<file path="config.mk">
export PLATFORM = asap7
export DESIGN_NAME = seven_seg_scan_ctrl
export DESIGN_NICKNAME = d
export VERILOG_FILES = /design/src/rtl/seven_seg_pkg.sv /design/src/rtl/seg7_lut_encode.sv /design/src/rtl/seven_seg_scan_ctrl.sv
export SDC_FILE = /design/constraint.sdc
export NUM_CORES = 1
export LEC_CHECK = 0
export ABC_AREA = 1
export BUFFER_PORTS_ARGS = -buffer_cell BUFx4_ASAP7_75t_R
export CAP_MARGIN = 0
export CORE_MARGIN = 1
export CORE_UTILIZATION = 64
export CORNER = TC
export DETAILED_ROUTE_END_ITERATION = 8
export PLACE_DENSITY = 0.87
export RECOVER_POWER = 100
export SYNTH_ARGS = -nofsm -noshare
export SYNTH_HDL_FRONTEND = slang
export SYNTH_SLANG_ARGS = --single-unit
</file>
<file path="constraint.sdc">
# times in ps, capacitances in fF
create_clock -name clk -period 970 [get_ports clk]
set_input_delay 145.5 -clock clk [delete_from_list [all_inputs] [get_ports clk]]
set_output_delay 145.5 -clock clk [all_outputs]
set_load 5 [all_outputs]
</file>
<file path="src/rtl/seven_seg_pkg.sv">
// Shared types and constants for the 7-segment display path: FSM states,
// segment lookup table, digit-enable encodings and the BCD adjust step.
package seven_seg_pkg;

  typedef enum logic [1:0] {
    IDLE   = 2'd0,
    SHIFT  = 2'd1,
    COMMIT = 2'd2
  } state_e;

  localparam logic [6:0] SEG_BLANK = 7'h00;
  localparam logic [6:0] SEG_LUT [0:9] = '{
    7'h3F, 7'h06, 7'h5B, 7'h4F, 7'h66, 7'h6D, 7'h7D, 7'h07, 7'h7F, 7'h6F
  };

  localparam int         DIG_IDX_W   = 2;
  localparam logic [2:0] DIG_EN_NONE = 3'b000;
  localparam logic [2:0] DIG_EN_ONES = 3'b001;
  localparam logic [2:0] DIG_EN_TENS = 3'b010;
  localparam logic [2:0] DIG_EN_HUND = 3'b100;

  // Double-dabble pre-shift correction: +3 on every nibble that is 5 or more.
  function automatic logic [11:0] bcd_adjust(input logic [11:0] b);
    logic [11:0] r;
    r = b;
    for (int n = 0; n < 3; n++) begin
      if (b[n*4 +: 4] >= 4'd5) r[n*4 +: 4] = b[n*4 +: 4] + 4'd3;
    end
    return r;
  endfunction

endpackage

</file>
<file path="src/rtl/seg7_lut_encode.sv">
// Combinational digit-to-segment encoder, active-high {g,f,e,d,c,b,a}.
// Digits above 9, or a blank request, produce an unlit pattern.
module seg7_lut_encode
  import seven_seg_pkg::*;
(
  input  logic [3:0] i_digit,
  input  logic       i_blank,
  output logic [6:0] o_seg
);

  always_comb begin
    o_seg = SEG_BLANK;
    if (!i_blank && (i_digit <= 4'd9)) o_seg = SEG_LUT[i_digit];
  end

endmodule

</file>
<file path="src/rtl/seven_seg_scan_ctrl.sv">
// 3-digit 7-segment controller: sequential binary-to-BCD conversion behind a
// load handshake, plus a free-running digit scan with registered outputs.
module seven_seg_scan_ctrl
  import seven_seg_pkg::*;
#(
  parameter int SCAN_DIV       = 1000,
  parameter bit SEG_ACTIVE_LOW = 1'b0,
  parameter bit BLANK_LEADING  = 1'b1
) (
  input  logic        clk,
  input  logic        rst_n,
  input  logic [7:0]  value_i,
  input  logic        load_i,
  output logic        busy_o,
  output logic [11:0] bcd_o,
  output logic [6:0]  seg_o,
  output logic [2:0]  dig_en_o,
  output logic [1:0]  dbg_state_o
);

  localparam int         PW      = (SCAN_DIV > 1) ? $clog2(SCAN_DIV) : 1;
  localparam logic [6:0] SEG_OFF = {7{SEG_ACTIVE_LOW}};
  localparam logic [2:0] DIG_OFF = {3{SEG_ACTIVE_LOW}};

  // Handshake: a load is taken on a rising edge where load_i=1 and busy_o=0;
  // anything offered while busy_o=1 is silently dropped.
  state_e                 r_state;
  state_e                 w_state_nxt;
  logic [7:0]             r_bin;
  logic [11:0]            r_scr;
  logic [3:0]             r_cnt;
  logic                   r_busy;
  logic [11:0]            r_bcd;
  logic [11:0]            w_adj;

  logic [PW-1:0]          r_presc;
  logic [PW-1:0]          w_presc_nxt;
  logic [DIG_IDX_W-1:0]   r_slot;
  logic [DIG_IDX_W-1:0]   w_slot_nxt;
  logic                   w_wrap;
  logic [3:0]             w_digit;
  logic                   w_blank;
  logic [2:0]             w_en;
  logic [6:0]             w_seg;
  logic [6:0]             r_seg;
  logic [2:0]             r_dig_en;

  assign w_adj = bcd_adjust(r_scr);

  always_comb begin
    w_state_nxt = r_state;
    case (r_state)
      IDLE:    if (load_i) w_state_nxt = SHIFT;
      SHIFT:   if (r_cnt == 4'd1) w_state_nxt = COMMIT;
      COMMIT:  w_state_nxt = IDLE;
      default: w_state_nxt = IDLE;
    endcase
  end

  always_ff @(posedge clk or negedge rst_n) begin
    if (!rst_n) begin
      r_state <= IDLE;
      r_bin   <= 8'd0;
      r_scr   <= 12'd0;
      r_cnt   <= 4'd0;
      r_busy  <= 1'b0;
      r_bcd   <= 12'd0;
    end else begin
      r_state <= w_state_nxt;
      case (r_state)
        IDLE: if (load_i) begin
          r_bin  <= value_i;
          r_scr  <= 12'd0;
          r_cnt  <= 4'd8;
          r_busy <= 1'b1;
        end
        SHIFT: begin
          {r_scr, r_bin} <= {w_adj, r_bin} << 1;
          r_cnt          <= r_cnt - 4'd1;
        end
        COMMIT: begin
          r_bcd  <= r_scr;
          r_busy <= 1'b0;
        end
        default: ;
      endcase
    end
  end

  // Outputs are registered from the next scan position so they line up with
  // the prescaler/slot registers they describe.
  always_comb begin
    w_wrap      = (r_presc == PW'(SCAN_DIV - 1));
    w_presc_nxt = w_wrap ? '0 : r_presc + 1'b1;
    w_slot_nxt  = r_slot;
    if (w_wrap) w_slot_nxt = (r_slot == 2'd2) ? 2'd0 : r_slot + 2'd1;
  end

  always_comb begin
    w_digit = r_bcd[3:0];
    w_blank = 1'b0;
    w_en    = DIG_EN_ONES;
    case (w_slot_nxt)
      2'd0: begin
        w_digit = r_bcd[3:0];
        w_en    = DIG_EN_ONES;
      end
      2'd1: begin
        w_digit = r_bcd[7:4];
        w_blank = BLANK_LEADING && (r_bcd[11:8] == 4'd0) && (r_bcd[7:4] == 4'd0);
        w_en    = DIG_EN_TENS;
      end
      2'd2: begin
        w_digit = r_bcd[11:8];
        w_blank = BLANK_LEADING && (r_bcd[11:8] == 4'd0);
        w_en    = DIG_EN_HUND;
      end
      default: begin
        w_blank = 1'b1;
        w_en    = DIG_EN_NONE;
      end
    endcase
    // First cycle of every slot is dark to avoid ghosting across digits.
    if (w_presc_nxt == '0) w_en = DIG_EN_NONE;
  end

  seg7_lut_encode u_enc (
    .i_digit (w_digit),
    .i_blank (w_blank),
    .o_seg   (w_seg)
  );

  always_ff @(posedge clk or negedge rst_n) begin
    if (!rst_n) begin
      r_presc  <= '0;
      r_slot   <= '0;
      r_seg    <= SEG_OFF;
      r_dig_en <= DIG_OFF;
    end else begin
      r_presc  <= w_presc_nxt;
      r_slot   <= w_slot_nxt;
      r_seg    <= w_seg ^ SEG_OFF;
      r_dig_en <= w_en ^ DIG_OFF;
    end
  end

  assign busy_o      = r_busy;
  assign bcd_o       = r_bcd;
  assign seg_o       = r_seg;
  assign dig_en_o    = r_dig_en;
  assign dbg_state_o = r_state;

endmodule

</file>
Yosys cells after proc, flatten, opt, wreduce, memory -nomap -nowiden
Memory sizes are Yosys's and may differ from the RTL's.
Cells that the tools add are included.

operators by class
  reduce and logical (&&, ||, !) cells = 13
  add/sub/neg operators = 6
  muxes and demuxes = 24
  eq/ne operators = 9
  $lt $le $gt $ge = 5
  bitwise operators = 1

operators by type and width
  operator               count
  $pmux 12 s2            1
  $mux 7                 3
  $pmux 4 s2             2
  $pmux 8 s2             1
  $ge 4x3->1 const B     3
  $mux 12                1
  $mux 4                 3
  $add 10x1->10 const B  1
  $eq 10x10->1 const B   1
  $logic_not 10->1       1
  $mux 10                1
  $pmux 3 s3             1
  $add 4x2->4 const B    2
  $logic_not 4->1        2
  $mux 2                 4
  $mux 8                 1
  $eq 2x2->1 const B     3
  $mux 3                 2
  $reduce_and 2->1       3
  $ge 5x5->1 const B     1
  $not 4->5              1
  $eq 2x1->1 const B     2
  $eq 4x1->1 const B     1
  $le 4x4->1 const B     1
  other kinds (12)       16

storage, ports and cells
  input bits = 11
  bits in registers = 61
  output and inout port bits = 25
  word-level logic and storage cells = 69
  ROM bits = 112
  memories kept = 1

memories
  name             words  bits a word  read ports  clocked after Yosys merged registers in  write ports  RTL line               source
  (no name shown)  16     7            1           0                                        0            seg7_lut_encode.sv:13  if (!i_blank && (i_digit <= 4'd9)) o_seg = SEG_LUT[i_digit];

Longest topological paths before layout
Gate-level depths: netlist of the first run.

  word-level depth = 10
  mapped depth = 13
  gate-level depth less buffers = 13

By module
A second synthesis of the first run with hierarchy kept.

second synthesis, totals
  cells, all modules = 340
  area total of the unflattened synthesis = 48.508 sq um

modules (own cells, without submodules)
  module               cells each  area each (sq um)  sequential area each (sq um)  instances
  seven_seg_scan_ctrl  310         45.621             23.124                        1
  seg7_lut_encode      30          2.887              0.000                         1

Least setup slack after synthesis of the first run
OpenSTA, ideal clock, no wires.

  kind = reg2reg
  from = register r_presc[0]
  to = register r_seg[0], in the netlist seg_o[0]
  data arrival time = 338.0 ps
  data required time = 942.4 ps
  period minus slack after synthesis = 365.6 ps
  path slack = 604.4 ps
  stages on the path, launching flop included = 12
  library setup time = 27.6 ps
  buffers on the path = 0
  cell sequence = DFFASRHQNx1 NOR2x2 NAND3x2 NOR2x2 INVx4 OAI21x1 NAND2x1 AOI21x1 NOR2x2 AND2x4 OAI21x1 AOI21x1

between the ends
  longest elaborated chain between the ends = 9
  elaborated cells between the ends (all ways) = 15
  classes of those cells = 1 x order compare; 3 x eq/ne; 6 x mux; 1 x bitwise; 3 x reduce/logical; 1 x memory

ends and longest elaborated chain
  what                                             RTL line                    source
  from (decl)                                      seven_seg_scan_ctrl.sv:36   logic [PW-1:0] r_presc;
  from (signal assigned)                           seven_seg_scan_ctrl.sv:140  r_presc <= w_presc_nxt;
  $eq 10x10->1 *                                   seven_seg_scan_ctrl.sv:93   w_wrap = (r_presc == PW'(SCAN_DIV - 1));
  $mux 2 *                                         seven_seg_scan_ctrl.sv:96   if (w_wrap) w_slot_nxt = (r_slot == 2'd2) ? 2'd0 : r_slot + 2'd1;
  $eq 2x2->1 / $eq 2x1->1 (equally long branches)  seven_seg_scan_ctrl.sv:103  case (w_slot_nxt)
  $pmux 4 s2                                       seven_seg_scan_ctrl.sv:103
  $not 4->5 (not written as such)                  seg7_lut_encode.sv:13
  $mem_v2 16x7                                     -
  $mux 7 (not written as such) (2 in series)       seg7_lut_encode.sv:13
  $mux 7 *                                         seg7_lut_encode.sv:13
  net u_enc.o_seg[0]                               seg7_lut_encode.sv:8        output logic [6:0] o_seg
  to (signal assigned)                             seven_seg_scan_ctrl.sv:142  r_seg <= w_seg ^ SEG_OFF;
  to (decl)                                        seven_seg_scan_ctrl.sv:45   logic [6:0] r_seg;

The timed path passes the listed nets; every way through them passes the cells marked *. The select of a mux whose other input is x is not followed.
A chain may end at the register's enable or synchronous reset.

Final worst setup path of the first run
  from = register r_presc[0]
  to = register r_seg[5], in the netlist seg_o[5]

The elaborated chain is that of the path after synthesis.

==> impl_metrics.env, run 1 <==
export IMPL_status="finished, final reports clean"
export IMPL_cts_buffer_depth=2
export IMPL_portBuffers=35
export IMPL_clock_fmax_mhz=2270
export IMPL_num_rows=31
export IMPL_synth_area_leaders="DFFASRHQNx1 (48%), INVx1 (6.4%), AO21x1 (6.0%), NOR2x1 (5.4%), NAND2x1 (3.1%)"
export IMPL_synth_area_leader_cell="DFFASRHQNx1"
export IMPL_rsz0062_at_grt="false"
export IMPL_report_final_slew_viol_count=0
export IMPL_seqCellArea_um2=23.1
export IMPL_timing_slew_headroom_pct=18.6
export IMPL_die_x_um=10.7
export IMPL_period_needed_ps=441
export IMPL_area_growth_synth_to_final_pct=17.9
export IMPL_synthAdderAreaFrac_pct=0
export IMPL_hold_viol_final=0
export IMPL_cp_start_kind="flip-flop"
export IMPL_drc_errors=0
export IMPL_critical_path_endpoint_type="flip-flop"
export IMPL_vdd_drop_max_v=0.00140
export IMPL_start_util_pct=67.0
export IMPL_dpl_cell_area_um2=56.0
export IMPL_ys_seq_area_share_pct=47.7
export IMPL_io_pins=36
export IMPL_diodes=0
export IMPL_synth_seq_cells=61
export IMPL_pre_cts_slack_ps=582
export IMPL_dp_hpwl_um=570
export IMPL_wl_um=748
export IMPL_worstPathRequired_ps=1010
export IMPL_power_density_nw_per_um2=5810
export IMPL_max_cap_violations=0
export IMPL_finalSetupViolations=0
export IMPL_fin_skew_ps=5.00
export IMPL_yosys_warnings=1
export IMPL_multiInputGateArea_um2=21.2
export IMPL_holdBufCountCts=0
export IMPL_cts_sinks=61
export IMPL_grt_start_max_net_pins=62
export IMPL_ys_types=29
export IMPL_globalplace_congestion=0.528
export IMPL_grt_pass1_vias=3040
export IMPL_setup_ws_ps=529
export IMPL_cts_made_buffers=9
export IMPL_synth_simple_area_share_pct=22.8
export IMPL_worstMarginPinSlew_ps=261
export IMPL_synth_comb_area_leader="simple AND/OR/NAND/NOR gates"
export IMPL_vias=3158
export IMPL_cts_setup_buffers=0
export IMPL_wl_per_cell_um=1.48
export IMPL_drive_gt1_share_pct=21.3
export IMPL_overflow=0
export IMPL_timing_setup_tns_ps=0
export IMPL_drtAntennaViolNets=0
export IMPL_synth_area_um2=48.4
export IMPL_clock_latency_ps=60
export IMPL_crit_arrival_ps=481
export IMPL_drtIter0Drc=138
export IMPL_path_clk_slew_ps=28
export IMPL_synth_area_per_cell_um2=0.143
export IMPL_cts_tree="done"
export IMPL_synth_xor_area_share_pct=2.65
export IMPL_cts_resized=0
export IMPL_via_per_inst=6.27
export IMPL_drtPass1Iterations=3
export IMPL_clock_root_buffer="BUFx2"
export IMPL_fp_dieArea_um2=114
export IMPL_cp_max_fo=7
export IMPL_min_period_over_period_pct=45.5
export IMPL_die_y_um=10.7
export IMPL_path_class="reg -> reg"
export IMPL_nNetsFinal=450
export IMPL_netlist_area_leader_share_pct=47.7
export IMPL_leakagePower_uw=0.0405
export IMPL_synth_compound_area_share_pct=19.0
export IMPL_fill_cells=380
export IMPL_grt_pass1_wl_um=1320
export IMPL_htree_levels=3
export IMPL_syn_instance_count=339
export IMPL_design_area_um2=57.1
export IMPL_grt_util_all_layers_pct=8.90
export IMPL_coreArea_um2=72.3
export IMPL_hold_class="reg -> reg"
==> synthesized netlist by cell type <==
cell         instances
TIEHIx1              1
INVx1               71
NAND2x2              3
AND4x1               1
OAI21x1             12
XOR2x2               8
NOR3x2               1
NOR2x1              30
AOI21x1             12
BUFx2                6
OR3x1                8
NOR2x2               9
AND2x4               1
OAI22x1              2
AND2x2               7
AND3x1              11
DFFASRHQNx1         61
OR4x2                1
INVx4                1
NAND2x1             17
INVx2                1
OA21x2              14
NAND3x2              2
AO32x1              12
AO22x1               3
NAND3x1              9
INVx3                1
AND3x4               1
AO21x1              33
==> routing by layer <==
layer,wire length [µm],up-vias,part of all wire (%),global-route usage [%]
M7,0,-,0,0
M6,0,0,0,0
M5,25,0,3.3,2.93
M4,73,33,9.8,2.92
M3,399,193,53,18.9
M2,250,1705,33,18.7
M1,-,1227,-,-
==> cell type report <==
type                    instances  area share (%)
clock buffers                  14            2.60
inverters                      74            5.74
multi-input cells             197            37.1
flip-flops and latches         61            40.5
well taps                      62            3.17
tie cells                      61            4.67
repair buffers                 35            6.20
==> final timing paths <==
kind | startpoint | slack, ps | cells after the start | endpoint
worst max-delay path | r_presc[0]$_DFF_PN0_ | 529 | 11 | seg_o[5]$_DFF_PN0_
worst min-delay path | r_presc[0]$_DFF_PN0_ | 54 | 0 | r_presc[0]$_DFF_PN0_
worst max register to register | r_presc[0]$_DFF_PN0_ | 529 | 11 | seg_o[5]$_DFF_PN0_
worst min register to register | r_presc[0]$_DFF_PN0_ | 54 | 0 | r_presc[0]$_DFF_PN0_
max in group asynchronous | rst_n | 783 | 1 | r_presc[9]$_DFF_PN0_
min in group asynchronous | rst_n | 133 | 1 | r_scr[2]$_DFFE_PN0P_
==> per-stage QoR <==
step | total power (µW) | cells | util, % | hold WS [ps]
finish | 332 | 504 | 79.0 | 54.0
global route | 344 | 504 | 79.0 | 55.1
CTS | 333 | 504 | 79.5 | 57.5
detailed placement | 284 | 490 | 77.4 | 56.3
global placement | 281 | 490 | 77.4 | 55.6
floorplan | 254 | 399 | - | 54.2
==> power by group <==
| part | switching (µW) | total [µW] | internal [µW] |
|---|---|---|---|
| combinational | 86.0 | 164 | 77.7 |
| sequential | 19.6 | 118 | 98.6 |
| clock | 24.3 | 50.0 | 25.7 |
==> sequential cells by signal, indices dropped and copies added, names as in the netlist, 2 cells and up <==
name and flops:
bcd_o 12, r_bin 8, dbg_state_o 2, seg_o 7
r_presc 10, r_slot 2, r_cnt 4, dig_en_o 3
r_scr 12
==> placed cells by master, fill, tap and decap left out, types with 3 or more instances in the layout <==
cell / n
NOR2x2: 7
AND3x1: 11
AO21x1: 33
OAI21x1: 12
BUFx2: 11
NAND3x1: 10
TIEHIx1: 61
OA21x2: 14
OR3x1: 8
AO32x1: 12
AOI21x1: 12
AND2x2: 7
NAND2x1: 18
BUFx4: 34
DFFASRHQNx1: 61
INVx1: 72
XOR2x2: 8
AO22x1: 3
NOR2x1: 32
==> logic make-up (layout without fill, tap and decap cells) <==
logic type	count (synthesis)	count (layout)
xor gates and xnor gates	8	8
buffers and inverters	80	123
and+or+nand+nor	101	101
other	1	61
DFF	61	61
AOI/OAI and AO/OA	88	88
==> worst max-delay path, stage by stage, from the launching register on <==
cell and delay [ps]:
DFFASRHQNx1 72, NOR2x1 32, NAND3x1 47, NOR2x2 23, INVx1 32, OAI21x1 35, NAND2x1 38, AOI21x1 16
NOR2x1 35, AND2x4 29, OAI21x1 33, AOI21x1 23
Note: power is estimated with default switching activity, not from simulation.
==> run 2, diff against run 1 <==
- CORE_UTILIZATION: 64 -> 54
- PLACE_DENSITY: 0.87 -> 0.78
- clock period: 970 -> 380 ps (I/O delays scaled with it)
==> impl_metrics.env, run 2 (synthesis results as in run 1) <==
export IMPL_status="finished, final reports clean"
export IMPL_diodes=0
export IMPL_worstPathRequired_ps=420
export IMPL_cts_tree="done"
export IMPL_fill_cells=443
export IMPL_path_clk_slew_ps=31
export IMPL_globalplace_congestion=0.537
export IMPL_wl_um=813
export IMPL_area_growth_synth_to_final_pct=22.5
export IMPL_report_final_slew_viol_count=0
export IMPL_p_sw_uw=337
export IMPL_cts_resized=0
export IMPL_seqCellArea_um2=23.1
export IMPL_num_rows=34
export IMPL_p_int_uw=519
export IMPL_leakagePower_uw=0.0448
export IMPL_seqPwrFrac_pct=35.3
export IMPL_coreArea_um2=86.3
export IMPL_power_density_nw_per_um2=14400
export IMPL_worstMarginPinSlew_ps=263
export IMPL_cp_max_fo=5
export IMPL_drc_errors=0
export IMPL_cts_setup_buffers=0
export IMPL_final_common_cell="INVx1"
export IMPL_clock_root_buffer="BUFx2"
export IMPL_die_y_um=11.5
export IMPL_min_period_over_period_pct=96.0
export IMPL_grt_pass1_wl_um=1350
export IMPL_holdBufCountCts=0
export IMPL_period_needed_ps=365
export IMPL_rrSetupSlack_ps=15
export IMPL_most_common_layout_cells="INVx1 (71), DFFASRHQNx1 (61), TIEHIx1 (61)"
export IMPL_endpoint="seg_o[1]$_DFF_PN0_"
export IMPL_cp_slowest_cell="DFFASRHQNx1"
export IMPL_slowest_delay_ps=80
export IMPL_wirelength_m2_um=290
export IMPL_clkPwrFrac_pct=14.7
export IMPL_cts_buffer_depth=2
export IMPL_cp_startpoint="r_presc[9]$_DFF_PN0_"
export IMPL_utilization_pct=68.8
export IMPL_nNetsFinal=470
export IMPL_htree_levels=3
export IMPL_m3_length_um=436
export IMPL_dr_wl_m4_um=61
export IMPL_vias=3216
export IMPL_start_util_pct=56.2
export IMPL_critical_path_endpoint_type="flip-flop"
export IMPL_drtAntennaViolNets=0
export IMPL_max_cap_violations=0
export IMPL_r2r_end="seg_o[1]$_DFF_PN0_"
export IMPL_multiInputGateArea_um2=21.5
export IMPL_drtPass1Iterations=2
export IMPL_timing_setup_tns_ps=0
export IMPL_timing_slew_headroom_pct=17.9
export IMPL_portBuffers=35
export IMPL_overflow=0
export IMPL_hold_worst_slack_ps=20.5
export IMPL_dp_hpwl_um=588
export IMPL_crit_buf_inv=3
export IMPL_r2r_cells=13
export IMPL_fp_dieArea_um2=132
export IMPL_path_class="reg -> reg"
export IMPL_crit_family="simple AND/OR/NAND/NOR gates"
export IMPL_cts_made_buffers=9
export IMPL_grt_start_max_net_pins=62
export IMPL_pwr_share_comb_pct=50.0
export IMPL_drtIter0Drc=70
export IMPL_vdd_drop_max_v=0.00377
export IMPL_grt_util_all_layers_pct=7.70
export IMPL_crit_arrival_ps=405
export IMPL_cts_sinks=61
export IMPL_cp_cell_sequence="NOR2x2 > NAND2x1 > NOR2x2 > NAND3x1 > NAND2x1 > BUFx3 > NAND3x1 > NAND2x1 > NOR2x2 > BUFx3 > AO21x1 > INVx1 > AOI21x1"
export IMPL_hold_viol_final=0
export IMPL_die_x_um=11.5
export IMPL_fin_skew_ps=6.24
export IMPL_io_pins=36
export IMPL_design_area_um2=59.3
export IMPL_clock_fmax_mhz=2740
export IMPL_wl_per_cell_um=1.53
export IMPL_clock_latency_ps=62
export IMPL_drive_gt1_share_pct=25.9
export IMPL_dpl_cell_area_um2=57.0
export IMPL_switching_share_pct=39.4
export IMPL_finalSetupViolations=0
export IMPL_grt_pass1_vias=3112
export IMPL_cp_depth=13
export IMPL_via_per_inst=6.06
export IMPL_r2r_start="r_presc[9]$_DFF_PN0_"
export IMPL_cp_start_kind="flip-flop"
export IMPL_hold_class="in -> reg"
export IMPL_total_power_uw=856
## run 2: cell count changes in the layout (fill, tap and decap cells not counted), sizes merged
| cell | delta |
|---|---|
| BUF | +21 |
## run 2: power groups by stage
stage	Clock (µW)	Combinational, µW	Sequential [µW]
after floorplan	0	348	299
after global placement	0	417	306
after detailed placement	0	423	308
after CTS	127	425	302
after global routing	133	446	307
final	126	428	303
## run 2: through the flow
stage	instances	setup slack [ps]
after floorplan	399	14.4
after global placement	505	14.1
after detailed placement	505	7.39
after CTS	520	3.15
after global routing	531	-0.962
final	531	15.0
## run 2: area by class of cell
class | instances | area share (%)
well taps | 68 | 3.34
flip-flops and latches | 61 | 39.0
repair buffers | 55 | 8.89
tie cells | 61 | 4.50
multi-input cells | 197 | 36.2
inverters | 74 | 5.60
clock buffers | 15 | 2.46
## run 2: worst min-delay path by stage
stage | depth (start not counted) | startpoint | endpoint | slack (ps)
2_1_floorplan | 0 | rst_n | bcd_o[0]$_DFFE_PN0P_ | 36
3_3_place_gp | 0 | r_presc[0]$_DFF_PN0_ | r_presc[0]$_DFF_PN0_ | 55
3_5_place_dp | 0 | r_presc[0]$_DFF_PN0_ | r_presc[0]$_DFF_PN0_ | 57
4_1_cts | 2 | value_i[0] | r_bin[0]$_DFFE_PN0P_ | 19
5_1_grt | 2 | value_i[0] | r_bin[0]$_DFFE_PN0P_ | 14
6_report | 2 | value_i[0] | r_bin[0]$_DFFE_PN0P_ | 20
## run 2: metal layers
metal / GRT usage [%] / part of all wire [%] / up-vias
M2: 15.9 / 36 / 1785
M4: 2.16 / 7.5 / 27
M3: 16.8 / 54 / 137
M1: - / - / 1267
M6: 0 / 0 / 0
M5: 2.61 / 3.0 / 0
M7: 0 / 0 / -
==> run 3, diff against run 2 <==
- CORE_UTILIZATION: 54 -> 64
- PLACE_DENSITY: 0.78 -> 0.87
- clock period: 380 -> 430 ps (I/O delays scaled with it)
==> impl_metrics.env, run 3 (synthesis results as in run 1) <==
export IMPL_fill_cells=349
export IMPL_finalSetupViolations=0
export IMPL_dp_hpwl_um=581
export IMPL_fin_skew_ps=6.08
export IMPL_final_cells=508
export IMPL_cts_sinks=61
export IMPL_most_common_layout_cells="INVx1 (71), DFFASRHQNx1 (61), TIEHIx1 (61)"
export IMPL_grt_pass1_wl_um=1330
export IMPL_area_growth_synth_to_final_pct=18.8
export IMPL_clock_fmax_mhz=2500
export IMPL_drtPass1Iterations=3
export IMPL_wl_per_cell_um=1.53
export IMPL_io_pins=36
export IMPL_hold_worst_slack_ps=26.6
export IMPL_overflow=0
export IMPL_grt_pass1_vias=3019
export IMPL_path_clk_slew_ps=31
export IMPL_nNetsFinal=452
export IMPL_fp_dieArea_um2=114
export IMPL_cts_resized=0
export IMPL_via_per_inst=6.26
export IMPL_worstMarginPinSlew_ps=274
export IMPL_cp_cell_sequence="NOR2x1 > NAND3x2 > NOR2x2 > INVx4 > OAI21x1 > NAND2x1 > AOI21x1 > NOR2x2 > AND2x2 > OAI21x1 > AOI21x1"
export IMPL_die_x_um=10.7
export IMPL_wl_um=779
export IMPL_path_class="reg -> reg"
export IMPL_crit_buf_inv=1
export IMPL_grt_start_max_net_pins=62
export IMPL_status="finished, final reports clean"
export IMPL_drive_gt1_share_pct=22.6
export IMPL_htree_levels=3
export IMPL_r2r_cells=11
export IMPL_worstPathRequired_ps=471
export IMPL_report_final_slew_viol_count=0
export IMPL_final_common_cell="INVx1"
export IMPL_holdBufCountCts=0
export IMPL_period_needed_ps=400
export IMPL_crit_arrival_ps=441
export IMPL_drtIter0Drc=106
export IMPL_min_period_over_period_pct=93.1
export IMPL_timing_slew_headroom_pct=14.4
export IMPL_leakagePower_uw=0.0411
export IMPL_power_density_nw_per_um2=13100
export IMPL_cp_start_kind="flip-flop"
export IMPL_globalplace_congestion=0.538
export IMPL_crit_family="simple AND/OR/NAND/NOR gates"
export IMPL_vias=3182
export IMPL_max_cap_violations=0
export IMPL_cts_tree="done"
export IMPL_die_y_um=10.7
export IMPL_drtAntennaViolNets=0
export IMPL_cts_made_buffers=9
export IMPL_cts_buffer_depth=2
export IMPL_placed_cells=492
export IMPL_clock_latency_ps=62
export IMPL_cp_max_fo=7
export IMPL_hold_viol_final=0
export IMPL_cp_slowest_cell="DFFASRHQNx1"
export IMPL_pre_cts_slack_ps=41.9
export IMPL_cp_depth=11
export IMPL_slowest_delay_ps=73
export IMPL_portBuffers=35
export IMPL_rsz0062_at_grt="false"
export IMPL_setup_ws_ps=29.6
export IMPL_vdd_drop_max_v=0.00322
export IMPL_num_rows=31
export IMPL_grt_util_all_layers_pct=9.20
export IMPL_timing_setup_tns_ps=0
export IMPL_cts_setup_buffers=0
export IMPL_start_util_pct=67.0
export IMPL_min_path_cells=2
export IMPL_hold_class="in -> reg"
export IMPL_diodes=0
export IMPL_clock_root_buffer="BUFx2"
export IMPL_coreArea_um2=72.3
export IMPL_drc_errors=0
export IMPL_critical_path_endpoint_type="flip-flop"
-- run 3: cell types whose count changed in the layout (fill, tap and decap cells not counted) --
| cell | change |
|---|---|
| AND2x2 | +1 |
| AND2x4 | -1 |
| BUFx10 | -1 |
| BUFx2 | -1 |
| BUFx3 | -19 |
| BUFx8 | +2 |
| INVx3 | +1 |
| INVx4 | +1 |
| NAND2x1 | +1 |
| NAND2x2 | -1 |
| NOR2x1 | +1 |
| NOR2x2 | -1 |
-- run 3: worst register-to-register path, stage by stage, from the launching register on --
cell	delay (ps)
DFFASRHQNx1	73
NOR2x1	36
NAND3x2	36
NOR2x2	24
INVx4	16
OAI21x1	28
NAND2x1	39
AOI21x1	21
NOR2x2	24
AND2x2	27
OAI21x1	34
AOI21x1	23
-- run 3: path summary, 6_finish.rpt --
path,start,end,slack [ps]
worst max-delay path,r_presc[0]$_DFF_PN0_,seg_o[1]$_DFF_PN0_,30
worst min-delay path,value_i[0],r_bin[0]$_DFFE_PN0P_,27
worst max register to register,r_presc[0]$_DFF_PN0_,seg_o[1]$_DFF_PN0_,30
worst min register to register,r_presc[0]$_DFF_PN0_,r_presc[0]$_DFF_PN0_,54
max in group asynchronous,rst_n,r_bin[3]$_DFFE_PN0P_,325
min in group asynchronous,rst_n,r_scr[3]$_DFFE_PN0P_,42
-- run 3: area by class of cell --
type | count | area, µm² | share of cell area (%)
repair buffers | 37 | 3.69 | 6.41
multi-input cells | 197 | 21.3 | 37.1
well taps | 62 | 1.81 | 3.14
flip-flops and latches | 61 | 23.1 | 40.2
clock inverters | 2 | 0.160 | 0.279
clock buffers | 14 | 1.46 | 2.53
inverters | 74 | 3.32 | 5.78
tie cells | 61 | 2.67 | 4.64
-- run 3: where the power goes --
part / total, µW / switching, µW / internal, µW
clock network: 118 / 60.3 / 58.0
logic: 370 / 195 / 175
registers: 266 / 44.2 / 222
total: 755 / 299 / 455
-- run 3: layer usage --
layer  global-route usage, %  vias up  routed length [µm]
M1                         -     1232                   -
M2                      19.1     1728                 256
M3                      19.6      192                 415
M4                      2.70       30                  79
M5                      3.45        0                  27
M6                         0        0                   0
M7                         0        -                   0
-- run 3: stage by stage --
| stage | instance area, µm² | util [%] | total power [µW] |
|---|---|---|---|
| 6_report | 57.6 | 79.6 | 755 |
| 3_5_place_dp | 56.2 | 77.7 | 642 |
| 5_1_grt | 57.6 | 79.6 | 780 |
| 4_1_cts | 57.8 | 79.9 | 757 |
| 2_1_floorplan | 51.1 | - | 572 |
| 3_3_place_gp | 56.2 | 77.7 | 635 |
